File: config.mk
export PLATFORM = asap7
export DESIGN_NAME = vga_text_render_flat
export DESIGN_NICKNAME = d
export VERILOG_FILES = /design/src/rtl/vga_text_render_if.sv /design/src/rtl/vga_text_render.sv /design/src/flat_wrapper.sv
export SDC_FILE = /design/constraint.sdc
export NUM_CORES = 1
export LEC_CHECK = 0
export BUFFER_PORTS_ARGS = -buffer_cell BUFx2_ASAP7_75t_R
export CAP_MARGIN = 10
export CORE_AREA = 2 2 13.4 13.6
export CORNER = BC
export CTS_BUF_LIST = BUFx4_ASAP7_75t_R BUFx8_ASAP7_75t_R BUFx16f_ASAP7_75t_R
export DETAILED_ROUTE_END_ITERATION = 7
export DIE_AREA = 0 0 15.4 15.6
export PLACE_DENSITY_LB_ADDON = 0.25
export RECOVER_POWER = 100
export SYNTH_ARGS = -nofsm -noshare
export SYNTH_HDL_FRONTEND = slang
export SYNTH_SLANG_ARGS = --single-unit
File: constraint.sdc
# times in ps, capacitances in fF
create_clock -name vclock -period 250 [get_ports vclock]
set_input_delay 0 -clock vclock [delete_from_list [all_inputs] [get_ports vclock]]
set_output_delay 0 -clock vclock [all_outputs]
set_load 2 [all_outputs]
File: src/rtl/vga_text_render_if.sv
// Read ports toward the character RAM and font ROM, plus the VGA pixel/sync outputs.
// The renderer uses the master modport; memories and display sinks use the slave modport.
interface vga_text_render_if;
  logic [11:0] vaddress;
  logic [15:0] vdata;
  logic [11:0] font_addr;
  logic [7:0]  font_data;
  logic [3:0]  vga_r;
  logic [3:0]  vga_g;
  logic [3:0]  vga_b;
  logic        vga_hsync;
  logic        vga_vsync;
  logic        vga_de;
  logic        frame_start;

  modport master (
    output vaddress, font_addr, vga_r, vga_g, vga_b,
           vga_hsync, vga_vsync, vga_de, frame_start,
    input  vdata, font_data
  );

  modport slave (
    input  vaddress, font_addr, vga_r, vga_g, vga_b,
           vga_hsync, vga_vsync, vga_de, frame_start,
    output vdata, font_data
  );
endinterface

File: src/rtl/vga_text_render.sv
// 640x480@60 text renderer: 80x30 cells of 8x16 px, char RAM -> font ROM -> RGB444 with 7-cycle latency.
// Define VGA_TEXT_ATTR_EN to colour each cell from vdata[15:8] (IRGB fg/bg indices).
module vga_text_render #(
  parameter int          H_ACTIVE = 640,
  parameter int          H_FP     = 16,
  parameter int          H_SYNC   = 96,
  parameter int          H_BP     = 48,
  parameter int          V_ACTIVE = 480,
  parameter int          V_FP     = 10,
  parameter int          V_SYNC   = 2,
  parameter int          V_BP     = 33,
  parameter int          COLS     = 80,
  parameter logic [11:0] FG_COLOR = 12'hFFF,
  parameter logic [11:0] BG_COLOR = 12'h000
) (
  input  logic               vclock,
  input  logic               vreset_n,
  vga_text_render_if.master  bus
);

  localparam int         H_TOTAL  = H_ACTIVE + H_FP + H_SYNC + H_BP;
  localparam int         V_TOTAL  = V_ACTIVE + V_FP + V_SYNC + V_BP;
  localparam logic [9:0] H_LAST   = 10'(H_TOTAL - 1);
  localparam logic [9:0] V_LAST   = 10'(V_TOTAL - 1);
  localparam logic [9:0] H_ACT    = 10'(H_ACTIVE);
  localparam logic [9:0] V_ACT    = 10'(V_ACTIVE);
  localparam logic [9:0] HS_FIRST = 10'(H_ACTIVE + H_FP);
  localparam logic [9:0] HS_LAST  = 10'(H_ACTIVE + H_FP + H_SYNC - 1);
  localparam logic [9:0] VS_FIRST = 10'(V_ACTIVE + V_FP);
  localparam logic [9:0] VS_LAST  = 10'(V_ACTIVE + V_FP + V_SYNC - 1);

  logic [9:0]  hcnt;
  logic [9:0]  vcnt;

  always_ff @(posedge vclock or negedge vreset_n) begin
    if (!vreset_n) begin
      hcnt <= '0;
      vcnt <= '0;
    end else if (hcnt == H_LAST) begin
      hcnt <= '0;
      vcnt <= (vcnt == V_LAST) ? '0 : vcnt + 10'd1;
    end else begin
      hcnt <= hcnt + 10'd1;
    end
  end

  logic        active0;
  logic        hsync0;
  logic        vsync0;
  logic        first0;
  logic [6:0]  col;
  logic [4:0]  row;
  logic [11:0] cell_addr;

  always_comb begin
    active0   = (hcnt < H_ACT) && (vcnt < V_ACT);
    hsync0    = !((hcnt >= HS_FIRST) && (hcnt <= HS_LAST));
    vsync0    = !((vcnt >= VS_FIRST) && (vcnt <= VS_LAST));
    first0    = (hcnt == '0) && (vcnt == '0);
    col       = hcnt[9:3];
    row       = vcnt[8:4];
    cell_addr = 12'(row * COLS) + {5'd0, col};
  end

  // Stage k of these shift registers holds the flags of the pixel whose counters were seen k cycles ago.
  logic [6:1]  valid_d;
  logic [6:1]  act_d;
  logic [6:1]  hs_d;
  logic [6:1]  vs_d;
  logic [6:1]  fs_d;
  logic [2:0]  px_d [1:6];
  logic [3:0]  gr_d [1:3];
  logic [11:0] vaddress_q;

  always_ff @(posedge vclock or negedge vreset_n) begin
    if (!vreset_n) begin
      valid_d    <= '0;
      act_d      <= '0;
      hs_d       <= '1;
      vs_d       <= '1;
      fs_d       <= '0;
      vaddress_q <= '0;
      for (int i = 1; i <= 6; i++) px_d[i] <= '0;
      for (int i = 1; i <= 3; i++) gr_d[i] <= '0;
    end else begin
      valid_d    <= {valid_d[5:1], 1'b1};
      act_d      <= {act_d[5:1], active0};
      hs_d       <= {hs_d[5:1], hsync0};
      vs_d       <= {vs_d[5:1], vsync0};
      fs_d       <= {fs_d[5:1], first0};
      vaddress_q <= active0 ? cell_addr : 12'd0;
      px_d[1]    <= hcnt[2:0];
      for (int i = 2; i <= 6; i++) px_d[i] <= px_d[i-1];
      gr_d[1]    <= vcnt[3:0];
      for (int i = 2; i <= 3; i++) gr_d[i] <= gr_d[i-1];
    end
  end

  logic        cell_load;
  logic [11:0] font_addr_q;

  assign cell_load = valid_d[3] && act_d[3];

  // The font address only moves for visible cells; during blanking it keeps the last glyph row.
  always_ff @(posedge vclock or negedge vreset_n) begin
    if (!vreset_n) begin
      font_addr_q <= '0;
    end else if (cell_load) begin
      font_addr_q <= {bus.vdata[7:0], gr_d[3]};
    end
  end

  logic [11:0] fg_rgb;
  logic [11:0] bg_rgb;

`ifdef VGA_TEXT_ATTR_EN
  logic [7:0] attr_d [4:6];
  localparam logic [23:0] unused_colors = {FG_COLOR, BG_COLOR};

  // bit3 = intensity, bits 2..0 = R,G,B; intensity alone gives dark grey instead of black.
  function automatic logic [11:0] irgb(input logic [3:0] idx);
    logic [3:0] lvl;
    lvl = idx[3] ? 4'hF : 4'hA;
    if (idx == 4'h8) return 12'h555;
    return {idx[2] ? lvl : 4'h0, idx[1] ? lvl : 4'h0, idx[0] ? lvl : 4'h0};
  endfunction

  always_ff @(posedge vclock or negedge vreset_n) begin
    if (!vreset_n) begin
      for (int i = 4; i <= 6; i++) attr_d[i] <= '0;
    end else begin
      if (cell_load) attr_d[4] <= bus.vdata[15:8];
      attr_d[5] <= attr_d[4];
      attr_d[6] <= attr_d[5];
    end
  end

  assign fg_rgb = irgb(attr_d[6][3:0]);
  assign bg_rgb = irgb(attr_d[6][7:4]);
`else
  logic unused_attr;

  assign unused_attr = &{1'b0, bus.vdata[15:8]};
  assign fg_rgb      = FG_COLOR;
  assign bg_rgb      = BG_COLOR;
`endif

  logic        pix_bit;
  logic [11:0] pix_rgb;

  always_comb begin
    pix_bit = bus.font_data[3'd7 - px_d[6]];
    pix_rgb = act_d[6] ? (pix_bit ? fg_rgb : bg_rgb) : 12'h000;
  end

  logic [11:0] rgb_q;
  logic        hsync_q;
  logic        vsync_q;
  logic        de_q;
  logic        frame_start_q;

  // Outputs keep their reset values until the first pixel has travelled the whole pipeline.
  always_ff @(posedge vclock or negedge vreset_n) begin
    if (!vreset_n) begin
      rgb_q         <= '0;
      hsync_q       <= 1'b1;
      vsync_q       <= 1'b1;
      de_q          <= 1'b0;
      frame_start_q <= 1'b0;
    end else if (valid_d[6]) begin
      rgb_q         <= pix_rgb;
      hsync_q       <= hs_d[6];
      vsync_q       <= vs_d[6];
      de_q          <= act_d[6];
      frame_start_q <= fs_d[6];
    end
  end

  assign bus.vaddress    = vaddress_q;
  assign bus.font_addr   = font_addr_q;
  assign bus.vga_r       = rgb_q[11:8];
  assign bus.vga_g       = rgb_q[7:4];
  assign bus.vga_b       = rgb_q[3:0];
  assign bus.vga_hsync   = hsync_q;
  assign bus.vga_vsync   = vsync_q;
  assign bus.vga_de      = de_q;
  assign bus.frame_start = frame_start_q;

endmodule
File: src/flat_wrapper.sv
// flat-port wrapper written by rule: the top's interface ports become plain ports
module vga_text_render_flat 
#(
  parameter int          H_ACTIVE = 640,
  parameter int          H_FP     = 16,
  parameter int          H_SYNC   = 96,
  parameter int          H_BP     = 48,
  parameter int          V_ACTIVE = 480,
  parameter int          V_FP     = 10,
  parameter int          V_SYNC   = 2,
  parameter int          V_BP     = 33,
  parameter int          COLS     = 80,
  parameter logic [11:0] FG_COLOR = 12'hFFF,
  parameter logic [11:0] BG_COLOR = 12'h000
)
  (vclock, vreset_n, bus_vaddress, bus_font_addr, bus_vga_r, bus_vga_g, bus_vga_b, bus_vga_hsync, bus_vga_vsync, bus_vga_de, bus_frame_start, bus_vdata, bus_font_data);
  vga_text_render_if bus_i ();
  input  logic vclock;
  input  logic vreset_n;
  output wire logic [$bits(bus_i.vaddress)-1:0] bus_vaddress;
  output wire logic [$bits(bus_i.font_addr)-1:0] bus_font_addr;
  output wire logic [$bits(bus_i.vga_r)-1:0] bus_vga_r;
  output wire logic [$bits(bus_i.vga_g)-1:0] bus_vga_g;
  output wire logic [$bits(bus_i.vga_b)-1:0] bus_vga_b;
  output wire logic [$bits(bus_i.vga_hsync)-1:0] bus_vga_hsync;
  output wire logic [$bits(bus_i.vga_vsync)-1:0] bus_vga_vsync;
  output wire logic [$bits(bus_i.vga_de)-1:0] bus_vga_de;
  output wire logic [$bits(bus_i.frame_start)-1:0] bus_frame_start;
  input wire logic [$bits(bus_i.vdata)-1:0] bus_vdata;
  input wire logic [$bits(bus_i.font_data)-1:0] bus_font_data;
  assign bus_vaddress = bus_i.vaddress;
  assign bus_font_addr = bus_i.font_addr;
  assign bus_vga_r = bus_i.vga_r;
  assign bus_vga_g = bus_i.vga_g;
  assign bus_vga_b = bus_i.vga_b;
  assign bus_vga_hsync = bus_i.vga_hsync;
  assign bus_vga_vsync = bus_i.vga_vsync;
  assign bus_vga_de = bus_i.vga_de;
  assign bus_frame_start = bus_i.frame_start;
  assign bus_i.vdata = bus_vdata;
  assign bus_i.font_data = bus_font_data;
  vga_text_render #(.H_ACTIVE(H_ACTIVE), .H_FP(H_FP), .H_SYNC(H_SYNC), .H_BP(H_BP), .V_ACTIVE(V_ACTIVE), .V_FP(V_FP), .V_SYNC(V_SYNC), .V_BP(V_BP), .COLS(COLS), .FG_COLOR(FG_COLOR), .BG_COLOR(BG_COLOR)) u_core (.vclock(vclock), .vreset_n(vreset_n), .bus(bus_i));
endmodule
==> summary.md, run 1 <==
| Metric | Value |
|---|---|
| Outcome | `finished clean` |
| WHS Endpoint | `u_core.bus.font_addr[6]` |
| Synthesized area | `66.28 um2` |
| Worst path max stage delay | `46 ps` |
| Vias per cell | `5.541` |
| Clock Pin Slew Worst Setup and Hold Paths | `23 ps` |
| Die height | `15.60 um` |
| Post-route cell area | `81.09 um2` |
| Post-DP Area | `76.69 um2` |
| Vias in the first global route | `3676` |
| HP Class | `input port to flop` |
| Num Clock Sinks | `109` |
| Worst vdd ir | `4597 uV` |
| CTS tree | `built` |
| Library cells used by synthesis | `38` |
| Tmin final | `237.3 ps` |
| Post-CTS Setup Bufs | `0` |
| Top-count cell post-synth | `DFFASRHQNx1` |
| Worst Skew | `3.659 ps` |
| First-pass DRT Iterations | `2` |
| GRT overflow | `0` |
| Antenna-violating nets left | `0` |
| Mean Syn Cell Area | `0.1649 um2` |
| GP Congestion | `0.5374` |
| Iter 0 DRT Violations | `110` |
| Final setup vio count | `0` |
| Crit end category | `flop` |
| Routed len/inst | `1.483 um` |
| Hold Vio Cnt, Final | `0` |
| PwrDens | `11160 nW/um2` |
| Top cells by count, synth | `109 x DFFASRHQNx1, 101 x INVx1, 23 x NOR2x1, 18 x NAND2x1, 17 x AO21x1` |
| Layout Nets | `635` |
| First-pass GRT wire length | `1735 um` |
| Ratio of cells with drive above 1 in the final layout | `29.30%` |
| Leak | `36.12 nW` |
| Max FO, Critical Path | `4` |
| Largest net degree at the start of global routing | `54` |
| Ys async rst share | `100.0%` |
| Die X | `15.40 um` |
| Sequential fraction of the synthesis area | `62.34%` |
| Worst slew pin tran | `172.1 ps` |
| WL final | `1031 um` |
| Fmax | `4.215 GHz` |
| Initial core utilization | `51.54%` |
| Core ar. | `128.6 um2` |
| Die area | `240.2 um2` |
| R2R Path Start | `u_core.hcnt[8]` |
| Synth top area cells | `DFFASRHQNx1 62%, INVx1 6.7%, NOR2x1 3.0%, NAND2x1 2.4%, AO21x1 2.2%` |
| CTS Buffer Depth | `2` |
| R2R Setup Slk | `13 ps` |
| Max H-tree Level | `3` |
| M3 usage | `11.14%` |
| YS warnings | `1` |
| Crit-path cells | `INVx1, FAx1, NAND2x1, AOI221x1, AOI21x1, NAND2x1, NOR2x1, FAx1, NOR2x1` |
| Main synth FF type | `DFFASRHQNx1` |
| FF-to-FF End | `u_core.bus.vaddress[10]` |
| N_diodes | `0` |
| Synth area leader | `DFFASRHQNx1` |
| Area growth syn-to-layout | `22.35%` |
| Tcrit/Tclk final | `94.91%` |
| Flops & latches, synth | `109` |
| Rows | `42` |
| Area share of the largest cell type after synthesis | `62.34%` |
| M4 GRT Util | `1.461%` |
| Hold WS | `9.148 ps` |
| DR vias | `3851` |
| Cells on worst reg2reg path | `9` |
| HPWL after detailed placement | `733.5 um` |
| Ports | `66` |
| Max cap viols | `0` |
| Hold Startpoint | `bus_vdata[2]` |
| Setup TNS Final | `0 ps` |
| Startpoint types | `flop` |
| Clock tree root driver cell | `BUFx4` |
| Num CTS Buffers | `9` |
| Slowest-stage cell, CP | `DFFASRHQNx1` |
| Slew HR | `46.21%` |
| Worst Path Required | `286 ps` |
| Hold depth | `6` |
| GRT Overall Usage | `5.462%` |
| RSZ-0062 raised after global routing | `false` |
| CP Class | `flop to flop` |
| DR DRC count | `0` |
| Critical Path AT | `274 ps` |
| GR Util M2 | `12.16%` |
| Slew Limit Fails | `0` |
| Layer with the highest usage | `M2` |
| I/O Buffers | `57` |
| Post-synthesis cell count | `402` |
| Clock Latency Late Sink | `50 ps` |
report_power, final:
part | switching (mW) | leakage [nW] | total [mW] | internal (mW)
sequential | 0.00478 | 12.4 | 0.467 | 0.462
combinational | 0.0583 | 22.5 | 0.0953 | 0.0370
clock | 0.221 | 1.24 | 0.343 | 0.122
total | 0.284 | 36.1 | 0.905 | 0.621
critical path, delay by kind of cell, from the launching register on:
family                   cells  cell delay, ps
adder cells (fa/ha/maj)      2              70
AND/OR/NAND/NOR              4              53
buffers and inverters        1              16
AO/OA/AOI/OAI                2              38
flip-flops                   1              46
cells by family after synthesis:
group,share of synthesized area [%]
XOR/XNOR,3.894
flip-flops,62.34
adder cells (fa/ha/maj),0.9239
AO/OA/AOI/OAI,8.205
other,0.06599
AND/OR/NAND/NOR,14.03
buffers and inverters,10.54
worst max-delay path by stage:
stage	from	to	slack (ps)
floorplan	u_core.vcnt[5]	u_core.bus.vaddress[10]	3
global placement	u_core.hcnt[8]	u_core.bus.vaddress[10]	23
detailed placement	u_core.hcnt[8]	u_core.bus.vaddress[10]	19
CTS	u_core.hcnt[8]	u_core.bus.vaddress[10]	13
global route	u_core.hcnt[8]	u_core.bus.vaddress[10]	4
finish	u_core.hcnt[8]	u_core.bus.vaddress[10]	13
routing by layer:
layer	wire length, um	up-vias
M1	-	1500
M2	404	2153
M3	532	166
M4	65	32
M5	28	0
M6	0	0
M7	0	-
sequential cells by signal (all words and copies together), names as in the netlist:
signal                  cells
u_core.bus.vga_de           1
u_core.act_d                6
u_core.bus.vga_hsync        1
u_core.rgb_q                1
u_core.bus.font_addr       12
u_core.vs_d                 6
u_core.bus.vaddress        12
u_core.bus.frame_start      1
u_core.vcnt                10
u_core.hs_d                 6
u_core.bus.vga_vsync        1
u_core.hcnt                10
u_core.gr_d                12
u_core.fs_d                 6
u_core.valid_d              6
u_core.px_d                18
per-stage QoR:
stage | utilization (%) | power, mW | setup slack [ps] | std cells
finish | 63.06 | 0.9050 | 12.73 | 695
global route | 63.06 | 0.9375 | 3.696 | 695
CTS | 63.32 | 0.9128 | 13.50 | 695
detailed placement | 59.64 | 0.5625 | 19.15 | 642
global placement | 59.64 | 0.5618 | 23.38 | 642
floorplan | - | 0.5300 | 2.763 | 511
layout by cell type (no fill, tap or decap), types with 3 or more instances in the layout:
| master | count |
|---|---|
| BUFx4 | 9 |
| BUFx3 | 9 |
| FAx1 | 3 |
| AOI221x1 | 3 |
| OA21x2 | 11 |
| NAND2x1 | 18 |
| AND2x2 | 9 |
| OR4x1 | 6 |
| OR3x1 | 8 |
| OA211x2 | 6 |
| DFFASRHQNx1 | 109 |
| BUFx2 | 102 |
| AO21x1 | 17 |
| TIEHIx1 | 110 |
| AND4x1 | 5 |
| XNOR2x2 | 8 |
| XOR2x2 | 7 |
| INVx1 | 102 |
| OR5x1 | 5 |
| AOI21x1 | 5 |
| AND3x1 | 5 |
| OAI21x1 | 4 |
| OR2x2 | 4 |
| NOR2x1 | 23 |
repair_timing:
item,CTS,global route
hold buffers,37,0
gates resized for setup,0,0
endpoints found under the hold margin,31,0
final cells by class:
type,instances,area [um2]
Inverter,102,4.461
Tap cell,84,2.449
Multi-Input combinational cell,163,17.79
Tie cell,110,4.811
Clock inverter,6,0.9477
Clock buffer,10,1.094
Timing Repair Buffer,111,8.223
Sequential cell,109,41.32
Fill cell,664,47.50
(Power assumes the default switching activity.)
==> run 2, diff against run 1 <==
--- a/config.mk
+++ b/config.mk
@@ -5,13 +5,14 @@
 export SDC_FILE = /design/constraint.sdc
 export NUM_CORES = 1
 export LEC_CHECK = 0
+export ABC_AREA = 1
 export BUFFER_PORTS_ARGS = -buffer_cell BUFx2_ASAP7_75t_R
 export CAP_MARGIN = 10
-export CORE_AREA = 2 2 13.4 13.6
+export CORE_AREA = 2 2 13.6 13.8
 export CORNER = BC
 export CTS_BUF_LIST = BUFx4_ASAP7_75t_R BUFx8_ASAP7_75t_R BUFx16f_ASAP7_75t_R
 export DETAILED_ROUTE_END_ITERATION = 7
-export DIE_AREA = 0 0 15.4 15.6
+export DIE_AREA = 0 0 15.6 15.8
 export PLACE_DENSITY_LB_ADDON = 0.25
 export RECOVER_POWER = 100
 export SYNTH_ARGS = -nofsm -noshare
==> run 2 against run 1 <==
Global-route usage barely moved; first-iteration DRC count shrank 40%; design area grew 1.8%; setup slack better by 1.6 ps; maximum frequency grew 0.69%; combinational power shrank 5.6%; critical path depth shrank 1; highest routed layer unchanged; synthesized cell count increased by 3.7%; worst hold slack worse by 6.7 ps; largest power group unchanged; critical endpoint unchanged; die area grew 2.6%.
==> summary.md, run 2 <==
| Metric | Value |
|---|---|
| Outcome | `finished clean` |
| Post-route cell area | `82.52 um2` |
| Finished Layout Cells | `711` |
| Die X | `15.60 um` |
| Clock Pin Slew Worst Setup and Hold Paths | `22 ps` |
| Clock power frac | `38.1%` |
| Ports | `66` |
| Tcrit/Tclk final | `94.26%` |
| Post-DP Area | `78.70 um2` |
| Area growth syn-to-layout | `20.58%` |
| M4 GRT Util | `1.365%` |
| Largest net degree at the start of global routing | `31` |
| Post-CTS Setup Bufs | `0` |
| Hold WS | `2.407 ps` |
| Iter 0 DRT Violations | `66` |
| GRT Overall Usage | `5.467%` |
| Mean Syn Cell Area | `0.1641 um2` |
| Final setup vio count | `0` |
| Tmin final | `235.6 ps` |
| Max cap viols | `0` |
| Vias per cell | `5.415` |
| Num Clock Sinks | `109` |
| GRT overflow | `0` |
| R2R Path Start | `u_core.vcnt[7]` |
| Fmax | `4.244 GHz` |
| Startpoint types | `flop` |
| Cells on worst reg2reg path | `8` |
| CTS Buffer Depth | `2` |
| Worst Skew | `3.646 ps` |
| Hold Vio Cnt, Final | `0` |
| DP Worst Slack | `16.30 ps` |
| Num CTS Buffers | `9` |
| Ratio of cells with drive above 1 in the final layout | `29.12%` |
| Worst path max stage delay | `67 ps` |
| First-pass GRT wire length | `1755 um` |
| GR Util M2 | `11.61%` |
| Most frequent cells in the layout | `110 x TIEHIx1, 109 x DFFASRHQNx1, 101 x BUFx2` |
| Crit end category | `flop` |
| Max FFs per register | `18` |
| Routed len/inst | `1.475 um` |
| Max H-tree Level | `3` |
| Setup TNS Final | `0 ps` |
| HP Class | `input port to flop` |
| Initial core utilization | `51.25%` |
| Slew Limit Fails | `0` |
| Core ar. | `133.5 um2` |
| Clock tree root driver cell | `BUFx4` |
| RSZ-0062 raised after global routing | `false` |
| Ys async rst share | `100.0%` |
| Critical Path AT | `273 ps` |
| Slowest-stage cell, CP | `DFFASRHQNx1` |
| PwrDens | `10730 nW/um2` |
| Die height | `15.80 um` |
| Die area | `246.5 um2` |
| First-pass DRT Iterations | `3` |
| Net Sw Frac | `30.58%` |
| Synthesized area | `68.44 um2` |
| Worst Path Required | `287 ps` |
| Final setup margin | `14.36 ps` |
| Register share of total power | `51.7%` |
| CP Class | `flop to flop` |
| Layout Nets | `649` |
| Clock Latency Late Sink | `49 ps` |
| Top cells by count, synth | `109 x DFFASRHQNx1, 97 x INVx1, 32 x NOR2x1, 23 x NAND2x1` |
| Library cells used by synthesis | `39` |
| CTS tree | `built` |
| Crit-path cells | `XOR2x1, NAND2x2, OAI21x1, NAND2x1, NOR2x2, AND2x4, FAx1, NOR2x1` |
| Largest register by flop count | `u_core.px_d` |
| Worst vdd ir | `4259 uV` |
| DR vias | `3850` |
| GP Congestion | `0.5277` |
| M3 usage | `11.98%` |
| YS warnings | `1` |
| R2R Setup Slk | `14 ps` |
| Area share of the largest cell type after synthesis | `60.37%` |
| Flops & latches, synth | `109` |
| Top-count cell post-synth | `DFFASRHQNx1` |
| Max FO, Critical Path | `6` |
| Placed Cells | `658` |
| PostCTS Resize Cnt | `0` |
| I/O Buffers | `57` |
| Worst slew pin tran | `107.4 ps` |
| Vias in the first global route | `3734` |
| Synth area leader | `DFFASRHQNx1` |
| Antenna-violating nets left | `0` |
| DR DRC count | `0` |
| Synth top area cells | `DFFASRHQNx1 60%, INVx1 6.2%, NOR2x1 4.1%, XOR2x2 3.7%, NAND2x1 2.9%` |
| Main synth FF type | `DFFASRHQNx1` |
| HPWL after detailed placement | `779.8 um` |
| WL final | `1049 um` |
| Internal Power | `614.5 uW` |
| Worst Setup SP | `u_core.vcnt[7]` |
| Post-synthesis cell count | `417` |
| FF-to-FF End | `u_core.bus.vaddress[10]` |
| Combinational share of power | `10.2%` |
| Sequential fraction of the synthesis area | `60.37%` |
| N_diodes | `0` |
| Leak | `37.56 nW` |
| Commonest non-fill, non-tap cell in the layout | `TIEHIx1` |
| Worst setup path endpoint | `u_core.bus.vaddress[10]` |
| Psw | `270.7 uW` |
| Rows | `43` |
| Slew HR | `66.42%` |
| Layer with the highest usage | `M3` |
## run 2: cell types whose count changed after synthesis, moves of 8 or more
cell and change:
NOR2x1 +9, OR3x1 -8, XOR2x2 +9, AND3x1 +13, OAI21x1 +9, NOR2x2 +8
## run 2: worst min-delay path by stage
stage / start / to / slack (ps) / depth (start not counted)
3_3_place_gp: vreset_n / u_core.bus.font_addr[2] / 18 / 1
4_1_cts: vreset_n / u_core.act_d[5] / 0.01 / 5
6_report: bus_font_data[7] / u_core.rgb_q[10] / 2 / 6
5_1_grt: bus_font_data[7] / u_core.rgb_q[10] / 0.9 / 6
3_5_place_dp: vreset_n / u_core.bus.font_addr[2] / 19 / 1
2_1_floorplan: vreset_n / u_core.bus.vga_hsync / -26 / 0
## run 2: layer usage
metal  share of wire (%)  routed length [um]  vias to the layer above
M5                   2.1                  22                        0
M7                     0                   0                        -
M4                   6.2                  65                       26
M2                    37                 393                     2175
M6                     0                   0                        0
M3                    54                 568                      147
M1                     -                   -                     1502
## run 2: layout make-up
class                   count  area [um2]
well taps                  86       2.508
clock buffers              11       1.196
fillers                   679       51.02
multi-input cells         179       19.70
clock inverters             5      0.4082
repair buffers            106       7.800
inverters                 105       4.782
tie cells                 110       4.811
flip-flops and latches    109       41.32
## run 2: timing repair
action                                  CTS  global route
endpoints found under the hold margin    31             2
endpoints found under the setup margin    0             0
hold buffers                             36             1
## run 2: logic make-up (layout without fill, tap and decap cells)
group / after synthesis / count (layout) / share of synthesized area [%]
compound gates: 49 / 49 / 7.520
simple gates: 107 / 107 / 16.08
flops: 109 / 109 / 60.37
fa+ha+maj: 3 / 3 / 0.8948
other cells: 1 / 110 / 0.06391
xor+xnor: 20 / 20 / 4.708
buf+inv: 128 / 227 / 10.35
## run 2: critical path: cells and delay by family (launching register included)
| kind | cells | cell delay [ps] |
|---|---|---|
| flip-flops | 1 | 67 |
| XOR/XNOR | 1 | 32 |
| adder cells (fa/ha/maj) | 1 | 35 |
| AND/OR/NAND/NOR | 5 | 78 |
| AO/OA/AOI/OAI | 1 | 11 |
## run 2: power groups by stage
stage / clock network [mW] / registers (mW) / logic, mW
2_1_floorplan: 0 / 0.471 / 0.0467
3_3_place_gp: 0 / 0.472 / 0.0770
3_5_place_dp: 0 / 0.472 / 0.0779
4_1_cts: 0.344 / 0.458 / 0.0901
5_1_grt: 0.362 / 0.458 / 0.0961
6_report: 0.337 / 0.458 / 0.0900
## run 2: through the flow
| stage | util, % | total power [mW] |
|---|---|---|
| global placement | 58.94 | 0.5494 |
| CTS | 62.10 | 0.8923 |
| detailed placement | 58.94 | 0.5504 |
| global route | 61.80 | 0.9166 |
| finish | 61.80 | 0.8852 |
| floorplan | - | 0.5181 |
==> run 3, diff against run 2 <==
--- a/config.mk
+++ b/config.mk
@@ -13,6 +13,7 @@
 export CTS_BUF_LIST = BUFx4_ASAP7_75t_R BUFx8_ASAP7_75t_R BUFx16f_ASAP7_75t_R
 export DETAILED_ROUTE_END_ITERATION = 7
 export DIE_AREA = 0 0 15.6 15.8
+export MAX_ROUTING_LAYER = M5
 export PLACE_DENSITY_LB_ADDON = 0.25
 export RECOVER_POWER = 100
 export SYNTH_ARGS = -nofsm -noshare
==> run 3 against run 2 <==
Final cell count down 0.14%; non-clock buffer count unchanged; design area fell by 0.12%.
==> summary.md, run 3 (same netlist as run 2, synthesis figures left out) <==
| Metric | Value |
|---|---|
| Clock Latency Late Sink | `49 ps` |
| Stages on worst setup path | `9` |
| Setup TNS Final | `0 ps` |
| Largest register by flop count | `u_core.px_d` |
| Rows | `43` |
| Die height | `15.80 um` |
| DR vias | `3785` |
| CTS tree | `built` |
| GRT overflow | `0` |
| Most frequent cells in the layout | `110 x TIEHIx1, 109 x DFFASRHQNx1, 101 x BUFx2` |
| Max cap viols | `0` |
| Crit end category | `flop` |
| Num Clock Sinks | `109` |
| Initial core utilization | `51.25%` |
| N_diodes | `0` |
| Max FO, Critical Path | `6` |
| WL final | `1039 um` |
| Max H-tree Level | `3` |
| Cells on worst reg2reg path | `9` |
| Largest net degree at the start of global routing | `32` |
| Area growth syn-to-layout | `20.43%` |
| Top delay family on crit path | `simple AND/OR/NAND/NOR gates` |
| GP Congestion | `0.5774` |
| Routed len/inst | `1.463 um` |
| Layout Nets | `649` |
| Crit-path cells | `XOR2x1, NAND2x2, INVx2, NAND2x1, NAND2x1, NOR2x2, AND2x4, FAx1, NOR2x1` |
| Worst path max stage delay | `66 ps` |
| DP Worst Slack | `17.74 ps` |
| Post-DP Area | `78.62 um2` |
| Worst vdd ir | `4401 uV` |
| RSZ-0062 raised after global routing | `false` |
| Core ar. | `133.5 um2` |
| Fmax | `4.282 GHz` |
| Vias in the first global route | `3744` |
| Commonest non-fill, non-tap cell in the layout | `TIEHIx1` |
| Final setup margin | `16.48 ps` |
| Tcrit/Tclk final | `93.41%` |
| Slowest-stage cell, CP | `DFFASRHQNx1` |
| Tmin final | `233.5 ps` |
| I/O Buffers | `57` |
| Outcome | `finished clean` |
| Die X | `15.60 um` |
| HP Class | `input port to flop` |
| Startpoint types | `flop` |
| Ratio of cells with drive above 1 in the final layout | `29.17%` |
| DR DRC count | `0` |
| Num CTS Buffers | `9` |
| Ports | `66` |
| PwrDens | `10490 nW/um2` |
| First-pass DRT Iterations | `3` |
| Critical Path Most Common Cell | `NAND2x1` |
| Hold depth | `6` |
| Storage cell area | `41.32 um2` |
| Hold Vio Cnt, Final | `0` |
| Bufs and invs on worst path | `1` |
| M4 Wirelength | `67 um` |
| Worst slew pin tran | `106.8 ps` |
| CTS Buffer Depth | `2` |
| Clock Pin Slew Worst Setup and Hold Paths | `22 ps` |
| Finished Core Util | `61.72%` |
| Post-route cell area | `82.42 um2` |
| Multi-input logic area | `19.76 um2` |
| Worst Skew | `3.581 ps` |
| GRT Overall Usage | `7.142%` |
| FILL cells | `693` |
| Die area | `246.5 um2` |
| DRT M2 WL | `395 um` |
| Antenna-violating nets left | `0` |
| Worst Path Required | `287 ps` |
| Iter 0 DRT Violations | `99` |
| HPWL after detailed placement | `775.5 um` |
| Vias per cell | `5.331` |
| Slew Limit Fails | `0` |
| WL M3 | `552 um` |
| Finished Layout Cells | `710` |
| Slew HR | `66.61%` |
| CP Class | `flop to flop` |
| Final setup vio count | `0` |
| Clock tree root driver cell | `BUFx4` |
| Placed Cells | `657` |
| Leak | `37.49 nW` |
| First-pass GRT wire length | `1773 um` |
| Max FFs per register | `18` |
| Critical Path AT | `270 ps` |
run 3: metrics by stage:
step,power (mW),hold WS (ps)
floorplan,0.5181,-25.79
CTS,0.8723,3.528
global route,0.8977,5.206
global placement,0.5491,23.29
finish,0.8647,7.196
detailed placement,0.5498,22.26
run 3: final cells by class:
| type | count | share of cell area [%] |
|---|---|---|
| Sequential cell | 109 | 50.13 |
| Multi-Input combinational cell | 179 | 23.97 |
| Timing Repair Buffer | 106 | 9.464 |
| Tie cell | 110 | 5.838 |
| Inverter | 105 | 5.802 |
| Tap cell | 86 | 3.043 |
| Clock buffer | 10 | 1.238 |
| Clock inverter | 5 | 0.5130 |
run 3: final timing paths:
kind                                 start                       end  slack, ps
setup / recovery            u_core.vcnt[7]   u_core.bus.vaddress[10]         16
hold / removal                bus_vdata[6]  u_core.bus.font_addr[10]          7
setup reg to reg            u_core.vcnt[7]   u_core.bus.vaddress[10]         16
hold reg to reg            u_core.act_d[1]           u_core.act_d[2]         28
max in group asynchronous         vreset_n            u_core.vs_d[2]        176
min in group asynchronous         vreset_n   u_core.bus.font_addr[4]          8
run 3: repair_timing:
action,CTS,global route
gates resized for setup,0,0
endpoints found under the setup margin,0,0
hold endpoints to repair,36,0
hold buffers,38,0
setup buffers,0,0
run 3: power by group:
group          switching, mW  leakage, nW  internal (mW)
sequential           0.00354         12.3          0.454
combinational         0.0557         24.1         0.0337
clock                  0.208         1.07          0.109
total                  0.268         37.5          0.597
run 3: tightest hold or removal path, cell delays in order:
cell,delay [ps]
BUFx2,11
BUFx2,12
BUFx2,12
AND3x1,11
BUFx2,12
AO21x1,12
run 3: metal layers:
metal  up-vias  part of all wire (%)  GRT usage [%]
M7           -                     0              -
M6           0                     0              -
M5           0                   2.2          1.761
M4          28                   6.4          1.269
M3         129                    53          12.06
M2        2127                    38          11.49
M1        1501                     -              -
